===== config.mk =====
export PLATFORM = asap7
export DESIGN_NAME = pc_unit_flat
export DESIGN_NICKNAME = d
export VERILOG_FILES = /design/src/rtl/pc_unit_if.sv /design/src/rtl/pc_unit.sv /design/src/flat_wrapper.sv
export SDC_FILE = /design/constraint.sdc
export NUM_CORES = 1
export LEC_CHECK = 0
export BUFFER_PORTS_ARGS = -buffer_cell BUFx2_ASAP7_75t_R
export CORE_ASPECT_RATIO = 1.75
export CORE_UTILIZATION = 49
export CORNER = TC
export CTS_BUF_LIST = BUFx8_ASAP7_75t_R
export CTS_CLUSTER_DIAMETER = 25
export DETAILED_ROUTE_END_ITERATION = 16
export MAX_ROUTING_LAYER = M5
export PLACE_DENSITY = 0.8
export SLEW_MARGIN = 15
export SYNTH_ARGS = -nofsm -noshare
export SYNTH_HDL_FRONTEND = slang
export SYNTH_SLANG_ARGS = --single-unit

===== constraint.sdc =====
# times in ps, capacitances in fF
create_clock -name clk -period 563 [get_ports clk]
set_clock_uncertainty 20 [all_clocks]
set_input_delay 56.3 -clock clk [delete_from_list [all_inputs] [get_ports clk]]
set_output_delay 56.3 -clock clk [all_outputs]
set_load 5 [all_outputs]

===== src/rtl/pc_unit_if.sv =====
// Bundle of pc_unit control inputs and status outputs.
// Trace signals exist only when PC_TRACE_EN is defined.
interface pc_unit_if #(
    parameter int unsigned TRACE_DEPTH = 8
);
    localparam int unsigned IdxW = $clog2(TRACE_DEPTH);

    logic        stall;
    logic        halt_req;
    logic        resume;
    logic        branch_taken;
    logic [63:0] branch_target;
    logic        jalr_valid;
    logic [63:0] jalr_target;
    logic        trap_req;
    logic [63:0] trap_vector;
    logic [63:0] pc;
    logic [63:0] pc_plus4;
    logic        misaligned;
    logic [63:0] bad_addr;
    logic        halted;
    logic        faulted;
    logic [63:0] retire_count;
`ifdef PC_TRACE_EN
    logic [IdxW-1:0] trace_idx;
    logic [63:0]     trace_pc;
    logic [IdxW:0]   trace_count;
`endif

    modport master (
        output stall, halt_req, resume, branch_taken, branch_target,
        output jalr_valid, jalr_target, trap_req, trap_vector,
        input  pc, pc_plus4, misaligned, bad_addr, halted, faulted, retire_count
`ifdef PC_TRACE_EN
        , output trace_idx
        , input  trace_pc, trace_count
`endif
    );

    modport slave (
        input  stall, halt_req, resume, branch_taken, branch_target,
        input  jalr_valid, jalr_target, trap_req, trap_vector,
        output pc, pc_plus4, misaligned, bad_addr, halted, faulted, retire_count
`ifdef PC_TRACE_EN
        , input  trace_idx
        , output trace_pc, trace_count
`endif
    );
endinterface


===== src/rtl/pc_unit.sv =====
// Program-counter stage: registered next-PC select, halt/fault tracking, retire counter.
// Optional redirect trace ring buffer enabled by defining PC_TRACE_EN.
module pc_unit #(
    parameter logic [63:0] RESET_VECTOR = 64'h0,
    parameter int unsigned TRACE_DEPTH  = 8
) (
    input  logic     clk,
    input  logic     reset,
    pc_unit_if.slave bus
);
    typedef enum logic [1:0] {StRun, StHalted, StFault} state_e;

    state_e      state_q, state_d;
    logic [63:0] pc_q, pc_d;
    logic [63:0] bad_addr_q, bad_addr_d;
    logic [63:0] retire_q, retire_d;
    logic        misaligned_q, misaligned_d;
    logic        redirect_ok;
    logic [63:0] pc_plus4;
    logic [63:0] jalr_tgt;

    assign pc_plus4 = pc_q + 64'd4;
    assign jalr_tgt = bus.jalr_target & ~64'd1;

    always_comb begin
        state_d      = state_q;
        pc_d         = pc_q;
        bad_addr_d   = bad_addr_q;
        retire_d     = retire_q;
        misaligned_d = 1'b0;
        redirect_ok  = 1'b0;
        if (bus.trap_req) begin
            pc_d        = bus.trap_vector;
            state_d     = StRun;
            redirect_ok = 1'b1;
            if (state_q == StRun) retire_d = retire_q + 64'd1;
        end else begin
            case (state_q)
                StRun: begin
                    if (bus.halt_req) begin
                        state_d = StHalted;
                    end else if (bus.stall) begin
                        state_d = StRun;
                    end else if (bus.jalr_valid) begin
                        // bit0 is already cleared, so only bit1 can make the target misaligned
                        if (jalr_tgt[1]) begin
                            misaligned_d = 1'b1;
                            bad_addr_d   = jalr_tgt;
                            state_d      = StFault;
                        end else begin
                            pc_d        = jalr_tgt;
                            retire_d    = retire_q + 64'd1;
                            redirect_ok = 1'b1;
                        end
                    end else if (bus.branch_taken) begin
                        if (bus.branch_target[1:0] != 2'b00) begin
                            misaligned_d = 1'b1;
                            bad_addr_d   = bus.branch_target;
                            state_d      = StFault;
                        end else begin
                            pc_d        = bus.branch_target;
                            retire_d    = retire_q + 64'd1;
                            redirect_ok = 1'b1;
                        end
                    end else begin
                        pc_d     = pc_plus4;
                        retire_d = retire_q + 64'd1;
                    end
                end
                StHalted: begin
                    if (bus.resume && !bus.halt_req) state_d = StRun;
                end
                default: state_d = StFault;
            endcase
        end
    end

    always_ff @(posedge clk or posedge reset) begin
        if (reset) begin
            state_q      <= StRun;
            pc_q         <= RESET_VECTOR;
            bad_addr_q   <= 64'd0;
            retire_q     <= 64'd0;
            misaligned_q <= 1'b0;
        end else begin
            state_q      <= state_d;
            pc_q         <= pc_d;
            bad_addr_q   <= bad_addr_d;
            retire_q     <= retire_d;
            misaligned_q <= misaligned_d;
        end
    end

    assign bus.pc           = pc_q;
    assign bus.pc_plus4     = pc_plus4;
    assign bus.misaligned   = misaligned_q;
    assign bus.bad_addr     = bad_addr_q;
    assign bus.halted       = (state_q == StHalted);
    assign bus.faulted      = (state_q == StFault);
    assign bus.retire_count = retire_q;

`ifdef PC_TRACE_EN
    localparam int unsigned    IdxW     = $clog2(TRACE_DEPTH);
    localparam logic [IdxW:0]  MaxCount = (IdxW + 1)'(TRACE_DEPTH);

    logic [63:0]     trace_buf_q [TRACE_DEPTH];
    logic [IdxW-1:0] wr_ptr_q, wr_ptr_d, rd_ptr;
    logic [IdxW:0]   trace_count_q, trace_count_d;

    always_comb begin
        wr_ptr_d      = wr_ptr_q;
        trace_count_d = trace_count_q;
        if (redirect_ok) begin
            wr_ptr_d = wr_ptr_q + IdxW'(1);
            if (trace_count_q != MaxCount) trace_count_d = trace_count_q + (IdxW + 1)'(1);
        end
    end

    always_ff @(posedge clk or posedge reset) begin
        if (reset) begin
            wr_ptr_q      <= '0;
            trace_count_q <= '0;
        end else begin
            wr_ptr_q      <= wr_ptr_d;
            trace_count_q <= trace_count_d;
        end
    end

    // Contents need no reset; trace_count masks stale entries.
    always_ff @(posedge clk) begin
        if (redirect_ok && !reset) trace_buf_q[wr_ptr_q] <= pc_q;
    end

    assign rd_ptr          = wr_ptr_q - IdxW'(1) - bus.trace_idx;
    assign bus.trace_count = trace_count_q;
    assign bus.trace_pc    = ({1'b0, bus.trace_idx} < trace_count_q) ? trace_buf_q[rd_ptr] : 64'd0;
`else
    logic        unused_redirect;
    logic [31:0] unused_trace_depth;
    assign unused_redirect    = redirect_ok;
    assign unused_trace_depth = TRACE_DEPTH;
`endif
endmodule


===== src/flat_wrapper.sv =====
// flat-port wrapper written by rule: the top's interface ports become plain ports
module pc_unit_flat 
#(
    parameter logic [63:0] RESET_VECTOR = 64'h0,
    parameter int unsigned TRACE_DEPTH  = 8
)
  (clk, reset, bus_stall, bus_halt_req, bus_resume, bus_branch_taken, bus_branch_target, bus_jalr_valid, bus_jalr_target, bus_trap_req, bus_trap_vector, bus_pc, bus_pc_plus4, bus_misaligned, bus_bad_addr, bus_halted, bus_faulted, bus_retire_count);
  pc_unit_if #(.TRACE_DEPTH(TRACE_DEPTH)) bus_i ();
  input  logic clk;
  input  logic reset;
  input wire logic [$bits(bus_i.stall)-1:0] bus_stall;
  input wire logic [$bits(bus_i.halt_req)-1:0] bus_halt_req;
  input wire logic [$bits(bus_i.resume)-1:0] bus_resume;
  input wire logic [$bits(bus_i.branch_taken)-1:0] bus_branch_taken;
  input wire logic [$bits(bus_i.branch_target)-1:0] bus_branch_target;
  input wire logic [$bits(bus_i.jalr_valid)-1:0] bus_jalr_valid;
  input wire logic [$bits(bus_i.jalr_target)-1:0] bus_jalr_target;
  input wire logic [$bits(bus_i.trap_req)-1:0] bus_trap_req;
  input wire logic [$bits(bus_i.trap_vector)-1:0] bus_trap_vector;
  output wire logic [$bits(bus_i.pc)-1:0] bus_pc;
  output wire logic [$bits(bus_i.pc_plus4)-1:0] bus_pc_plus4;
  output wire logic [$bits(bus_i.misaligned)-1:0] bus_misaligned;
  output wire logic [$bits(bus_i.bad_addr)-1:0] bus_bad_addr;
  output wire logic [$bits(bus_i.halted)-1:0] bus_halted;
  output wire logic [$bits(bus_i.faulted)-1:0] bus_faulted;
  output wire logic [$bits(bus_i.retire_count)-1:0] bus_retire_count;
  assign bus_i.stall = bus_stall;
  assign bus_i.halt_req = bus_halt_req;
  assign bus_i.resume = bus_resume;
  assign bus_i.branch_taken = bus_branch_taken;
  assign bus_i.branch_target = bus_branch_target;
  assign bus_i.jalr_valid = bus_jalr_valid;
  assign bus_i.jalr_target = bus_jalr_target;
  assign bus_i.trap_req = bus_trap_req;
  assign bus_i.trap_vector = bus_trap_vector;
  assign bus_pc = bus_i.pc;
  assign bus_pc_plus4 = bus_i.pc_plus4;
  assign bus_misaligned = bus_i.misaligned;
  assign bus_bad_addr = bus_i.bad_addr;
  assign bus_halted = bus_i.halted;
  assign bus_faulted = bus_i.faulted;
  assign bus_retire_count = bus_i.retire_count;
  pc_unit #(.RESET_VECTOR(RESET_VECTOR), .TRACE_DEPTH(TRACE_DEPTH)) u_core (.clk(clk), .reset(reset), .bus(bus_i));
endmodule

Word level (Yosys, flattened, before mapping)
Index checks and enable logic that the tools add are counted.
- register bits after elaboration: 195
- bits of input ports: 200
- output and inout port bits: 259
- equal/unequal tests: 11
- reductions and logical operators: 11
- $add $sub $neg: 2
- bitwise operators: 3
- multiplexer cells: 38
- operators with widths (kind ; number):
    64-bit two-way mux ; 21
    64-bit by 1-bit adder with 64-bit output, second input constant ; 1
    64-bit by 3-bit adder with 64-bit output, second input constant ; 1
    6-bit inequality test, second input constant ; 3
    2-bit two-way mux ; 8
    5-bit AND reduction ; 2
    1-bit two-way mux ; 8
    2-bit nonzero test ; 4
    7-bit AND reduction ; 1
    2-bit by 1-bit inequality test with 1-bit output, second input constant ; 3
    3-bit by 2-bit inequality test with 1-bit output, second input constant ; 2
    4-bit inequality test, second input constant ; 1
    2-bit one-hot mux with 2 select lines ; 1
    4-bit AND reduction ; 1
    1-bit inverter ; 3
    2-bit by 1-bit == test with 1-bit output, second input constant ; 1
    2-bit == test, second input constant ; 1
    2-bit logical NOT ; 1
    1-bit logical AND ; 1
    1-bit logical NOT ; 1

Depth between registers and ports, before layout
Gate-level depths: netlist of run 1.
- word-level depth: 8
- depth in mapped cells: 9

Least setup slack after synthesis of run 1
Ideal clock, no wire load.
- kind: reg2out
- start: register u_core.pc_q[2] (netlist: u_core.bus.pc[2])
- end: output port bus_pc_plus4[58]
- slack: 78.1 ps
- data required time: 486.7 ps
- stages on the path, launching flop included: 9
- data arrival time: 408.6 ps
- cell sequence: DFFASRHQNx1 > OR5x1 > OR3x1 > OR3x1 > BUFx3 > BUFx3 > OR3x1 > NOR2x1 > XNOR2x2
- word-level cells in the longest chain between the ends: 1
- ends and longest elaborated chain (item ; RTL line ; RTL):
    start, declared ; pc_unit.sv:14 ; logic [63:0] pc_q, pc_d;
    start signal, assigned ; pc_unit.sv:87 ; pc_q <= pc_d;
    64-bit by 3-bit adder with 64-bit output ; pc_unit.sv:22 ; assign pc_plus4 = pc_q + 64'd4;
    end, declared ; flat_wrapper.sv:21 ; output wire logic [$bits(bus_i.pc_plus4)-1:0] bus_pc_plus4;
No other way between the ends.

Worst setup path in the final report of run 1
- start: register u_core.pc_q[32] (netlist: u_core.bus.pc[32])
- end: output port bus_pc_plus4[58]
Same word-level chain as after synthesis.

==> results of run 1 <==
==> final timing paths <==
path	from	to	slack (ps)	cells after the start
min in group asynchronous	reset	u_core.bus.bad_addr[46]	9	3
max reg2reg	u_core.bus.retire_count[0]	u_core.bus.retire_count[54]	92	7
max in group asynchronous	reset	u_core.bus.pc[36]	355	4
min reg2reg	u_core.bus.bad_addr[26]	u_core.bus.bad_addr[26]	37	1
max	u_core.bus.pc[32]	bus_pc_plus4[58]	10	7
min	bus_branch_target[16]	u_core.bus.bad_addr[16]	2	4
==> sequential cells by signal, summed over array words and instances, names as in the netlist <==
name and count:
u_core.bus.pc 64, u_core.bus.retire_count 64, u_core.state_q 2, u_core.bus.misaligned 1, u_core.bus.bad_addr 64
==> cells in the mapped netlist (all sizes together) (32+ instances only) <==
cell type / number
INV: 266
DFFASRHQN: 195
XNOR2: 106
NAND2: 103
OR3: 93
BUF: 86
OA211: 84
OA21: 74
AO21: 73
AOI21: 72
NOR2: 62
OR4: 53
AND2: 41
OR2: 32
==> stage by stage <==
stage	total power, W	hold WS (ps)	utilization (%)	area [µm²]	setup WS (ps)
after floorplan	0.000981	36.0	-	201	78.1
after global placement	0.00117	37.7	61.0	236	59.4
after detailed placement	0.00118	37.9	61.0	236	53.8
after CTS	0.00148	0.678	62.9	243	-2.27
after global routing	0.00152	0.00908	63.1	244	1.05
final	0.00148	2.48	63.1	244	9.86
==> layer usage <==
layer / up-vias / global-route usage (%)
M1: 5987 / -
M2: 9308 / 29.8
M3: 1652 / 35.0
M4: 232 / 8.58
M5: 0 / 6.94
M6: 0 / -
M7: - / -
==> layout make-up <==
| cell class | count | area [µm²] | area share (%) |
|---|---|---|---|
| timing repair buffer | 492 | 36.8 | 15.1 |
| clock buffer | 17 | 2.97 | 1.22 |
| tie | 195 | 8.53 | 3.50 |
| sequential | 195 | 73.9 | 30.3 |
| multi-input combinational | 926 | 100 | 41.2 |
| tap | 192 | 5.60 | 2.30 |
| inverter | 266 | 11.7 | 4.81 |
| clock inverter | 15 | 3.98 | 1.63 |
==> what timing repair did <==
item | in CTS | in global routing
setup buffers | 1 | 6
endpoints found under the hold margin | 3 | 2
gates resized for setup | 3 | 2
hold buffers | 2 | 3
cloned | 0 | 1
pin swaps | 0 | 1
endpoints found under the setup margin | 10 | 6
==> cells in the final DEF, fill, tap and decap left out, types with 6 or more instances in the layout <==
cell	n
AND2x2	41
AND3x1	17
AO21x1	73
AO221x1	27
AO32x1	10
AOI21x1	72
AOI22x1	11
BUFx2	460
BUFx3	23
BUFx6f	7
BUFx8	17
CKINVDCx5p33	6
DFFASRHQNx1	195
INVx1	263
NAND2x1	103
NOR2x1	62
OA211x2	84
OA21x2	74
OAI21x1	26
OR2x2	32
OR3x1	92
OR4x1	51
OR5x1	24
TIEHIx1	195
XNOR2x2	105
==> worst reg2reg max path: cells and delay by family (launching register included) <==
family / cells / stage delay (ps)
DFF: 1 / 76
and+or+nand+nor: 6 / 329
xor gates and xnor gates: 1 / 30
==> cells by family (layout without fill, tap and decap cells) <==
kind of cell    after synthesis  after routing  share of synthesized area (%)
compound gates              388            388                           22.7
xor+xnor                    107            107                           8.94
buf+inv                     352            790                           9.34
flops                       195            195                           38.5
other cells                   1            195                         0.0228
simple gates                430            431                           20.5
==> power by group through the flow <==
stage | clock, W | combinational [W] | sequential [W]
finish | 0.000308 | 0.000633 | 0.000542
global route | 0.000317 | 0.000653 | 0.000547
CTS | 0.000307 | 0.000629 | 0.000542
detailed placement | 0 | 0.000626 | 0.000552
global placement | 0 | 0.000623 | 0.000550
floorplan | 0 | 0.000439 | 0.000541
==> impl_metrics.tcl, run 1 <==
set metrics [dict create \
    syn_to_final_growth_pct 26.9 \
    num_antenna_cells 0 \
    crit_chain "OR5x1, OR4x2, OR3x2, OR3x1, NOR2x1, XNOR2x2, BUFx2" \
    start_kind "flip-flop" \
    dieArea_um2 479 \
    fillerInstances 2058 \
    coreArea_um2 386 \
    synth_top_area_share_pct 38.5 \
    post_drt_wl_per_cell_um 2.92 \
    path_max_fanout 7 \
    wl_m2_um 1770 \
    cp_slowest_stage_delay_ps 76 \
    via_per_inst 7.48 \
    clock_latency_ps 71 \
    wl_m4_um 1100 \
    start_util_pct 49.7 \
    grt_pass1_vias 15400 \
    fin_cells 2298 \
    cts.path.max_buffers 2 \
    grt_overflow_total 0 \
    slew_violations 0 \
    fin_nets 2293 \
    end_kind "output pin" \
    numCtsBuffers 17 \
    io_pins 459 \
    ys_warn_count 1 \
    final-setup-viol-count 0 \
    avgSynthCellArea_um2 0.130 \
    holdCritPathClass "in -> reg" \
    wl_m3_um 3390 \
    rsz0062_at_grt "no" \
    power_frac_comb_pct 42.7 \
    cts.sinks 195 \
    drc_errors 0 \
    status "complete, no violations" \
    die_x_um 17.0 \
    drv_cap 0 \
    fin_crit_sh_pct 98.2 \
    vias 17200 \
    crit_buf_inv 1 \
    p_sw_w 0.000653 \
    top_layer "M5" \
    ant_nets 0 \
    dpl.hpwl_um 5300 \
    slew-limit-headroom_pct 18.0 \
    grt_use_total_pct 21.4 \
    ir_drop_v 0.00249 \
    post-route-min-period_ps 553 \
    clockPowerShare_pct 20.7 \
    dp.cells 2253 \
    final.setup.tns_ps 0 \
    grt_pass1_wl_um 9450 \
    cts_max_level 4 \
    worst_pin_slew_ps 262 \
    firstDrtPassIters 4 \
    wl_um 6710 \
    critPathArrivalTime_ps 477 \
    leakagePower_nw 167 \
    cellPowerDensity_mw_per_mm2 6080 \
    drtIter0Drc 368 \
    port-buffer-count 457 \
    critPathTopFamily "simple AND/OR/NAND/NOR gates" \
    mappedNetlistArea_um2 192 \
    syn_inst 1473 \
    synth_ff_type "DFFASRHQNx1" \
    fp-row-count 96 \
    cts_tree "done" \
    grt_max_degree 117 \
    clkTransAtPathRegs_ps 25 \
    switching_share_pct 44.0 \
    synth.area.top_cells "DFFASRHQNx1 (38%), XNOR2x2 (8.8%), INVx1 (6.1%), OA211x2 (5.1%), NAND2x1 (4.7%)" \
    yosysUniqueCellTypes 32 \
    required_ps 487 \
    root_buffer "BUFx8" \
    yosysTopAreaCell "DFFASRHQNx1" \
    die_h_um 28.2 \
    p_seq_share_pct 36.6 \
    p_int_w 0.000830 \
    critical_path_class "reg -> out" \
    slowest_stage "DFFASRHQNx1" \
    yosysSeqAreaShare_pct 38.5 \
    hold_violations 0 \
    finalWeightedCongestion 0.721 \
    drive_above_1_share_pct 41.5 \
    fmax_ghz 1.81 \
    synth-seq-cells 195 \
    async_flop_share_pct 100 \
]
(Power assumes the default switching activity.)
==> run 2, diff against run 1 <==
- CORE_UTILIZATION: 49 -> 55
- PLACE_DENSITY: 0.8 -> 0.85
- TNS_END_PERCENT: unset -> 100
- clock period: 563 -> 568 ps (I/O delays scaled with it)
==> impl_metrics.tcl, run 2 (synthesis gave the netlist of run 1 again) <==
set metrics [dict create \
    finalWeightedCongestion 0.707 \
    totalPowerFinal_w 0.00146 \
    cts.sinks 195 \
    post-route-min-period_ps 560 \
    grt_pass1_wl_um 9220 \
    vias 17200 \
    num_antenna_cells 0 \
    die_h_um 26.7 \
    final-setup-viol-count 0 \
    numCtsBuffers 17 \
    fmax_ghz 1.79 \
    critPathArrivalTime_ps 483 \
    post_drt_wl_per_cell_um 2.85 \
    required_ps 491 \
    fp-row-count 91 \
    cp_slowest_stage_delay_ps 74 \
    dieArea_um2 431 \
    dpl.hpwl_um 5160 \
    cts.path.max_buffers 2 \
    leakagePower_nw 168 \
    fin_crit_sh_pct 98.5 \
    fin_util_pct 70.2 \
    path_max_fanout 12 \
    grt_pass1_vias 15500 \
    hold_violations 0 \
    coreArea_um2 346 \
    mostFrequentLayoutCell "BUFx2" \
    slew_violations 0 \
    end_kind "output pin" \
    status "complete, no violations" \
    wl_um 6520 \
    wl_m2_um 1680 \
    grt_overflow_total 0 \
    drtIter0Drc 375 \
    ir_drop_v 0.00241 \
    grt_max_degree 107 \
    wl_m4_um 1060 \
    firstDrtPassIters 4 \
    top_layer "M5" \
    cellPowerDensity_mw_per_mm2 6020 \
    drive_above_1_share_pct 41.4 \
    port-buffer-count 457 \
    fin_nets 2289 \
    cts_tree "done" \
    slowest_stage "DFFASRHQNx1" \
    slew-limit-headroom_pct 24.7 \
    final_cell_mix "BUFx2 (461), INVx1 (263), DFFASRHQNx1 (195), TIEHIx1 (195), XNOR2x2 (105)" \
    wl_m3_um 3440 \
    critical_path_class "reg -> out" \
    holdCritPathClass "in -> reg" \
    drc_errors 0 \
    crit_chain "OR5x1, OR3x1, OR3x2, BUFx4f, OR2x2, OR3x1, AND2x2, BUFx2" \
    pre_cts_ws_ps 64.2 \
    timing.hold.ws_ps 2.01 \
    via_per_inst 7.52 \
    start_kind "flip-flop" \
    start_util_pct 55.5 \
    rsz0062_at_grt "no" \
    worst_pin_slew_ps 241 \
    grt_use_total_pct 23.2 \
    drv_cap 0 \
    worst_slack_ps 8.47 \
    clock_latency_ps 71 \
    clkTransAtPathRegs_ps 25 \
    die_x_um 16.1 \
    ant_nets 0 \
    ff2ff_setup_slack_ps 96 \
    root_buffer "BUFx8" \
    syn_to_final_growth_pct 26.4 \
    io_pins 459 \
    cts_max_level 4 \
    final.setup.tns_ps 0 \
    crit_top_cell "OR3x1" \
]
## run 2: area by class of cell
cell class | count | area [µm²]
multi-input combinational | 925 | 100
tie | 195 | 8.53
timing repair buffer | 489 | 37.2
sequential | 195 | 73.9
inverter | 266 | 11.7
fill | 1847 | 103
clock inverter | 15 | 2.95
clock buffer | 17 | 2.97
tap | 182 | 5.31
## run 2: worst paths after layout
check | startpoint | endpoint | cells past startpoint
min | bus_branch_target[23] | u_core.bus.bad_addr[23] | 4
max reg2reg | u_core.bus.retire_count[0] | u_core.bus.retire_count[50] | 7
max in group asynchronous | reset | u_core.bus.retire_count[8] | 7
min reg2reg | u_core.bus.bad_addr[35] | u_core.bus.bad_addr[35] | 1
max | u_core.bus.pc[3] | bus_pc_plus4[50] | 8
min in group asynchronous | reset | u_core.bus.bad_addr[47] | 5
## run 2: worst max-delay path: cells and delay by family, from the launching register on
family                 cells  cell delay [ps]
buffers and inverters      2               64
flip-flops                 1               74
AND/OR/NAND/NOR            6              265
## run 2: metrics by stage
stage,instance area (µm²),std cells
finish,243,2284
global route,243,2284
CTS,241,2272
detailed placement,235,2239
global placement,235,2239
floorplan,201,1667
## run 2: metal layers
metal	global-route usage, %	up-vias
M7	-	-
M6	-	0
M5	6.06	0
M4	8.49	238
M3	40.1	1728
M2	31.8	9233
M1	-	5977
## run 2: report_power, final
part / total, W / switching, W / internal, W
registers: 0.000538 / 0.0000798 / 0.000458
clock network: 0.000296 / 0.000175 / 0.000121
logic: 0.000629 / 0.000387 / 0.000242
total: 0.00146 / 0.000642 / 0.000820
## run 2: repair_timing
| action | 4_1_cts | 5_1_grt |
|---|---|---|
| pin swaps | 0 | 1 |
| endpoints found under the hold margin | 1 | 43 |
| hold buffers | 1 | 5 |
| cloned | 0 | 0 |
| resized for setup | 1 | 4 |
| setup buffers | 0 | 5 |
| endpoints found under the setup margin | 2 | 7 |
